## src/rtl/uart_imem_loader.sv

```systemverilog
// UART (8N1) instruction-memory loader: packs four received bytes MSB-first
// into one 32-bit word and writes it to consecutive addresses from 0.
module uart_imem_loader #(
    parameter int CLKS_PER_BIT = 434,
    parameter int ADDR_W       = 5
) (
    input  logic              clk,
    input  logic              rst,
    input  logic              clr,
    input  logic              rx,
    output logic              we,
    output logic [ADDR_W-1:0] wa,
    output logic [31:0]       wd,
    output logic              done,
    output logic              frame_err,
    output logic [7:0]        last_byte,
    output logic [1:0]        fsm_state
);
    typedef enum logic [1:0] {IDLE, START, DATA, STOP} state_t;

    localparam int CW = $clog2(CLKS_PER_BIT);
    localparam logic [CW-1:0]     FULL = CW'(CLKS_PER_BIT - 1);
    localparam logic [CW-1:0]     HALF = CW'(CLKS_PER_BIT / 2 - 1);
    localparam logic [ADDR_W-1:0] LAST = '1;

    logic          rx_m, rxs;
    state_t        state, state_n;
    logic [CW-1:0] cnt, cnt_n;
    logic [2:0]    bit_idx, bit_n;
    logic [7:0]    sh, sh_n;
    logic          byte_good, byte_bad;
    logic [1:0]    bcnt;
    logic [23:0]   word;

    assign fsm_state = state;

    // Synchronizer resets to the idle line level so reset never fakes a start bit.
    always_ff @(posedge clk or negedge rst) begin
        if (!rst) begin
            rx_m <= 1'b1;
            rxs  <= 1'b1;
        end else begin
            rx_m <= rx;
            rxs  <= rx_m;
        end
    end

    always_ff @(posedge clk or negedge rst) begin
        if (!rst) begin
            state   <= IDLE;
            cnt     <= '0;
            bit_idx <= '0;
            sh      <= '0;
        end else begin
            state   <= state_n;
            cnt     <= cnt_n;
            bit_idx <= bit_n;
            sh      <= sh_n;
        end
    end

    always_comb begin
        state_n   = state;
        cnt_n     = cnt + CW'(1);
        bit_n     = bit_idx;
        sh_n      = sh;
        byte_good = 1'b0;
        byte_bad  = 1'b0;
        case (state)
            IDLE: begin
                cnt_n = '0;
                bit_n = '0;
                if (!rxs) state_n = START;
            end
            START: begin
                if (cnt == HALF) begin
                    cnt_n   = '0;
                    state_n = rxs ? IDLE : DATA;
                end
            end
            DATA: begin
                if (cnt == FULL) begin
                    cnt_n = '0;
                    sh_n  = {rxs, sh[7:1]};
                    if (bit_idx == 3'd7) state_n = STOP;
                    else                 bit_n   = bit_idx + 3'd1;
                end
            end
            STOP: begin
                if (cnt == FULL) begin
                    cnt_n     = '0;
                    byte_good = rxs;
                    byte_bad  = !rxs;
                    state_n   = IDLE;
                end
            end
            default: state_n = IDLE;
        endcase
    end

    // Word assembler; clr restarts the word but still keeps a byte accepted in the same cycle.
    always_ff @(posedge clk or negedge rst) begin
        if (!rst) begin
            we        <= 1'b0;
            wa        <= '0;
            wd        <= '0;
            done      <= 1'b0;
            frame_err <= 1'b0;
            last_byte <= '0;
            bcnt      <= '0;
            word      <= '0;
        end else begin
            we <= 1'b0;
            if (byte_good) last_byte <= sh;
            if (clr) begin
                wa        <= '0;
                done      <= 1'b0;
                frame_err <= 1'b0;
                bcnt      <= '0;
                if (byte_good) begin
                    word <= {word[15:0], sh};
                    bcnt <= 2'd1;
                end
            end else begin
                if (we) begin
                    if (wa == LAST) done <= 1'b1;
                    else            wa   <= wa + ADDR_W'(1);
                end
                if (byte_bad) begin
                    frame_err <= 1'b1;
                    bcnt      <= '0;
                end
                if (byte_good && !done) begin
                    if (bcnt == 2'd3) begin
                        wd   <= {word, sh};
                        we   <= 1'b1;
                        bcnt <= '0;
                    end else begin
                        word <= {word[15:0], sh};
                        bcnt <= bcnt + 2'd1;
                    end
                end
            end
        end
    end
endmodule

```

## config.mk

```make
export PLATFORM = asap7
export DESIGN_NAME = uart_imem_loader
export DESIGN_NICKNAME = d
export VERILOG_FILES = /design/src/rtl/uart_imem_loader.sv
export SDC_FILE = /design/constraint.sdc
export NUM_CORES = 1
export LEC_CHECK = 0
export ABC_AREA = 1
export BUFFER_PORTS_ARGS = -buffer_cell BUFx4_ASAP7_75t_R
export CORE_UTILIZATION = 60
export CORNER = TC
export DETAILED_ROUTE_END_ITERATION = 16
export MAX_ROUTING_LAYER = M5
export PLACE_DENSITY_LB_ADDON = 0.1
export SKIP_LAST_GASP = 1
export SYNTH_ARGS = -nofsm -noshare
export SYNTH_HDL_FRONTEND = slang
export SYNTH_SLANG_ARGS = --single-unit
```

## constraint.sdc

```tcl
# times in ps, capacitances in fF
create_clock -name clk -period 410 [get_ports clk]
set_input_delay 61.5 -clock clk [delete_from_list [all_inputs] [get_ports clk]]
set_output_delay 61.5 -clock clk [all_outputs]
set_load 2 [all_outputs]
```

==> flow_summary.json, run 1 <==
{
  "final.period_utilization_pct": 77.6,
  "synth_seq_cells": 98,
  "setup_viol": 0,
  "seq_area_frac_synth_pct": 49.8,
  "grt_max_degree": 80,
  "place_congestion": 0.567,
  "switching_power_mw": 0.109,
  "cp-start-kind": "flip-flop",
  "synthSimpleGateAreaFrac_pct": 21.5,
  "die_y_um": 13.1,
  "slew_violations": 0,
  "powerDensity_nw_per_um2": 3750,
  "routed_wl_um": 1140,
  "finalPower_mw": 0.326,
  "postSynthCellCount": 491,
  "synth_compound_area_share_pct": 19.5,
  "cts_buffers": 9,
  "layout-drive-gt1-share_pct": 23.1,
  "slowest_delay_ps": 96,
  "yosys.area_share.adder_pct": 0,
  "clockBufferDepth": 2,
  "synth_area_um2": 74.6,
  "path_class": "reg -> reg",
  "h-tree-depth": 3,
  "cp_common_cell": "NAND3x2",
  "synth_comb_area_leader": "simple AND/OR/NAND/NOR gates",
  "clk_latency_ps": 67,
  "grt_pass1_vias": 4256,
  "syn2layout_area_growth_pct": 16.8,
  "hold_viol_final": 0,
  "drv_cap": 0,
  "yosysTopAreaCell": "DFFASRHQNx1",
  "detail_route.wl_per_cell_um": 1.57,
  "synth_xor_area_share_pct": 0.215,
  "p_sw_share_pct": 33.4,
  "ys_types": 30,
  "end_kind": "flip-flop",
  "ys_top_cells_by_area": "DFFASRHQNx1 (50%), OAI21x1 (11%), NOR2x2 (8.0%)",
  "fp.dieW_um": 13.1,
  "final_util_pct": 72.8,
  "fin_setup_tns_ps": 0,
  "core_um2": 120,
  "p_leak_nw": 71.7,
  "vias": 4382,
  "cts-root-buf": "BUFx4",
  "ioPinCount": 54,
  "drt_iter0_markers": 107,
  "clockPowerShare_pct": 47.9,
  "rsz0062_at_grt": "false",
  "final_cell_mix": "INVx1 (98), DFFASRHQNx1 (98), TIEHIx1 (98), OAI21x1 (71), BUFx4 (62)",
  "max_slew_margin_pct": 35.2,
  "synth_top_area_share_pct": 49.8,
  "ir_drop_mv": 2.65,
  "hold_slack_ps": 15.1,
  "wl_m3_um": 590,
  "fp-row-count": 40,
  "vias_per_cell": 6.04,
  "grt_usage_pct": 11.3,
  "comb_power_share_pct": 4.6,
  "diodes": 0,
  "grt_pass1_wl_um": 1980,
  "max_freq_ghz": 3.14,
  "hold_class": "in -> reg",
  "ant_nets": 0,
  "min_period_ps": 318,
  "port_buffers": 53,
  "worstPathCellList": "NAND3x2, NOR3x2, NAND3x2, OR2x2, OAI21x1",
  "dp_hpwl_um": 834,
  "start_util_pct": 62.4,
  "outcome": "finished, final reports clean",
  "worst_path_max_delay_cell": "OR2x2",
  "avgSynthCellArea_um2": 0.152,
  "cts_sinks": 98,
  "drcViolationCount": 0,
  "wl_m4_um": 78,
  "cts_tree": "built",
  "p_int_mw": 0.217,
  "wl_m2_um": 426,
  "worst_pin_slew_ps": 207,
  "post_cts_resized": 0,
  "clock-skew-final_ps": 5.07,
  "critical_path_arrival_ps": 377,
  "grt-ovfl-total": 0,
  "pwr-share-seq_pct": 47.5,
  "worstPathMaxFanout": 33,
  "nets": 645,
  "yosysWarnings": 1,
  "die_area_um2": 173,
  "drt_first_pass_iters": 4,
  "clk_pin_slew_ps": 28,
  "critPathRequiredTime_ps": 469
}
-- synth_stat cells, drive strengths merged --
| cell | n |
|---|---|
| OAI21 | 71 |
| AND2 | 7 |
| DFFASRHQN | 98 |
| TIEHI | 1 |
| OA21 | 5 |
| XOR2 | 1 |
| BUF | 19 |
| INV | 105 |
| OR3 | 6 |
| NAND2 | 18 |
| NAND3 | 7 |
| AO21 | 21 |
| OR4 | 1 |
| OAI22 | 2 |
| OR2 | 3 |
| AOI22 | 1 |
| AND3 | 10 |
| AOI21 | 30 |
| NOR3 | 2 |
| NOR2 | 83 |
-- kinds of logic after synthesis --
logic type             Yosys count
AO/OA/AOI/OAI                  130
other                            1
AND/OR/NAND/NOR                137
XOR/XNOR                         1
buffers and inverters          124
flip-flops                      98
-- cell type report --
cell class | count | area, um2
clock inverter | 3 | 0.277
multi-input combinational | 268 | 30.8
tie | 98 | 4.29
fill | 575 | 32.5
inverter | 105 | 4.74
sequential | 98 | 37.1
timing repair buffer | 61 | 6.15
tap | 80 | 2.33
clock buffer | 13 | 1.34
-- registers in the layout, summed over array words and instances (netlist names), 2 cells and up --
signal and cells:
wd 32, bit_idx 3, fsm_state 2, cnt 9, last_byte 8, bcnt 2, sh 8, word 24
wa 5
-- stage by stage --
| stage | cell area [um2] | setup WS, ps | cells |
|---|---|---|---|
| after floorplan | 78.8 | 116 | 588 |
| after global placement | 85.4 | 101 | 709 |
| after detailed placement | 85.4 | 95.2 | 709 |
| after CTS | 87.1 | 91.8 | 726 |
| after global routing | 87.1 | 76.3 | 726 |
| final | 87.1 | 91.6 | 726 |
-- per-layer routing --
metal / vias up / track usage, % / part of all wire (%)
M7: - / - / 0
M1: 1707 / - / -
M6: 0 / - / 0
M2: 2426 / 20.3 / 37
M5: 0 / 3.68 / 3.7
M3: 202 / 17.1 / 52
M4: 47 / 1.69 / 6.9
-- repair_timing --
| action | 4_1_cts | 5_1_grt |
|---|---|---|
| hold endpoints to repair | 1 | 0 |
| hold buffers | 1 | 0 |
| setup buffers | 0 | 0 |
-- final timing paths --
path	from	end	slack (ps)	cells past startpoint
max in group asynchronous	rst	wd[1]	280	2
min	rx	rx_m	15	2
max	cnt[1]	wd[26]	92	5
max reg2reg	cnt[1]	wd[26]	92	5
min reg2reg	rx_m	rxs	47	1
min in group asynchronous	rst	last_byte[4]	18	1
-- power by group through the flow --
stage / Clock [mW] / Combinational, mW / Sequential, mW
4_1_cts: 0.157 / 0.0148 / 0.155
5_1_grt: 0.166 / 0.0165 / 0.155
3_3_place_gp: 0 / 0.0146 / 0.161
2_1_floorplan: 0 / 0.00826 / 0.161
6_report: 0.156 / 0.0151 / 0.155
3_5_place_dp: 0 / 0.0147 / 0.161
-- worst max-delay path, delay by kind of cell (launching register included) --
family,cells,cell delay (ps)
simple gates,4,189
compound gates,1,24
flops,1,85
(Power assumes the default switching activity.)
==> run 2: changes to the inputs <==
==> constraint.sdc (replaced) <==
# times in ps, capacitances in fF
create_clock -name clk -period 330 [get_ports clk]
set_input_delay 49.5 -clock clk [delete_from_list [all_inputs] [get_ports clk]]
set_output_delay 49.5 -clock clk [all_outputs]
set_load 2 [all_outputs]
==> run 2 against run 1 <==
Net effect: die area unchanged; sequential share of layout area decreased by 0.45 points; critical path depth increased by 3; setup slack got worse by 69 ps; non-clock buffer count increased by 4; global-route usage about the same; via count increased by 1.6%; sequential cell count unchanged; critical path type unchanged; highest routed layer unchanged.
==> flow_summary.json, run 2 (synthesis results as in run 1) <==
{
  "clock-skew-final_ps": 4.71,
  "clk_pin_slew_ps": 28,
  "dp_hpwl_um": 884,
  "start_util_pct": 62.4,
  "nFillCells": 620,
  "slew_violations": 0,
  "layout-drive-gt1-share_pct": 23.5,
  "finalPower_mw": 0.421,
  "wl_m3_um": 622,
  "wl_m2_um": 434,
  "end_kind": "flip-flop",
  "design_area_um2": 88.0,
  "path_class": "reg -> reg",
  "grt_max_degree": 60,
  "rsz0062_at_grt": "false",
  "r2r-start": "cnt[8]",
  "grt_pass1_wl_um": 2020,
  "clockBufferDepth": 2,
  "grt_pass1_vias": 4397,
  "routed_wl_um": 1170,
  "port_buffers": 53,
  "h-tree-depth": 3,
  "rr_worst_depth": 8,
  "outcome": "finished, final reports clean",
  "top_register": "wd",
  "fp-row-count": 40,
  "vias": 4450,
  "nets": 649,
  "final_cells": 730,
  "p_int_mw": 0.289,
  "setup_viol": 0,
  "die_area_um2": 173,
  "cp-start-kind": "flip-flop",
  "grt-ovfl-total": 0,
  "drv_cap": 0,
  "worst_pin_slew_ps": 149,
  "detail_route.wl_per_cell_um": 1.60,
  "cts-root-buf": "BUFx4",
  "fin_setup_tns_ps": 0,
  "core_um2": 120,
  "clockPowerShare_pct": 49.6,
  "cts_tree": "built",
  "ir_drop_mv": 3.47,
  "worstPathMaxFanout": 24,
  "top_regs": "wd: 32 flops, word: 24 flops, cnt: 9 flops",
  "critical_path_arrival_ps": 354,
  "place_area_um2": 86.1,
  "cts_buffers": 9,
  "drcViolationCount": 0,
  "ioPinCount": 54,
  "final_cell_mix": "INVx1 (98), DFFASRHQNx1 (98), TIEHIx1 (98), OAI21x1 (71), BUFx4 (62)",
  "largest_reg_flops": 32,
  "vias_per_cell": 6.10,
  "critPathRequiredTime_ps": 377,
  "hold_class": "in -> async",
  "switching_power_mw": 0.132,
  "r2r_setup_slack_ps": 23,
  "grt_usage_pct": 11.4,
  "die_y_um": 13.1,
  "diodes": 0,
  "dp.cells": 713,
  "clk_latency_ps": 65,
  "reg2reg_to": "word[3]",
  "min_period_ps": 307,
  "comb_power_share_pct": 4.6,
  "place_congestion": 0.562,
  "final.period_utilization_pct": 93.1,
  "drt_first_pass_iters": 3,
  "powerDensity_nw_per_um2": 4780,
  "max_slew_margin_pct": 53.6,
  "drt_iter0_markers": 128,
  "fp.dieW_um": 13.1,
  "max_freq_ghz": 3.26,
  "p_sw_share_pct": 31.3,
  "ant_nets": 0,
  "syn2layout_area_growth_pct": 18.0,
  "p_leak_nw": 74.0,
  "pwr-share-seq_pct": 45.8,
  "hold_viol_final": 0,
  "wl_m4_um": 77,
  "cts_sinks": 98
}
==> run 2: worst max-delay path by stage <==
stage                       from       end  slack (ps)  depth (start not counted)
final                     cnt[8]   word[3]          23                          8
after global routing      cnt[0]   word[3]          14                          8
after CTS                 cnt[0]   word[3]          30                          8
after detailed placement  cnt[0]   word[3]          34                          8
after global placement    cnt[0]   word[3]          42                          8
after floorplan           cnt[2]  word[15]          36                          8
==> run 2: stage by stage <==
stage	hold slack [ps]	util [%]	setup WS, ps
final	4.69	73.6	22.9
after detailed placement	48.8	72.0	33.9
after CTS	3.54	73.6	30.1
after global placement	47.5	72.0	41.6
after global routing	0.530	73.6	14.1
after floorplan	22.8	-	36.2
==> run 2: metal layers <==
| metal | part of all wire, % | vias up | track usage (%) |
|---|---|---|---|
| M1 | - | 1716 | - |
| M2 | 37 | 2499 | 19.8 |
| M3 | 53 | 193 | 18.2 |
| M4 | 6.6 | 42 | 1.83 |
| M5 | 3.2 | 0 | 2.82 |
| M6 | 0 | 0 | - |
| M7 | 0 | - | - |
==> run 2: area by class of cell <==
cell class,instances,area [um2],share of cell area (%)
flip-flops and latches,98,37.1,42.2
multi-input cells,268,30.8,35.0
repair buffers,65,6.85,7.79
inverters,105,4.74,5.38
tie cells,98,4.29,4.87
well taps,80,2.33,2.65
clock buffers,14,1.65,1.87
clock inverters,2,0.204,0.232
==> run 2: what timing repair did <==
item,in CTS,in global routing
gates resized for setup,0,0
hold endpoints to repair,1,0
setup buffers,0,0
hold buffers,1,0
==> run 2: power by group through the flow <==
stage                     registers [mW]  logic [mW]  clock network [mW]
after CTS                          0.193      0.0190               0.211
after global routing               0.192      0.0211               0.223
after global placement             0.199      0.0187                   0
after detailed placement           0.199      0.0188                   0
after floorplan                    0.199      0.0102                   0
final                              0.193      0.0194               0.209
==> run 2: critical path, cell delays in order, from the launching register on <==
cell         delay, ps
DFFASRHQNx1         82
INVx2               23
NAND3x2             14
NOR3x2              28
NAND3x2             20
OAI21x1             18
BUFx6f              45
NOR2x1              26
NOR2x1              13
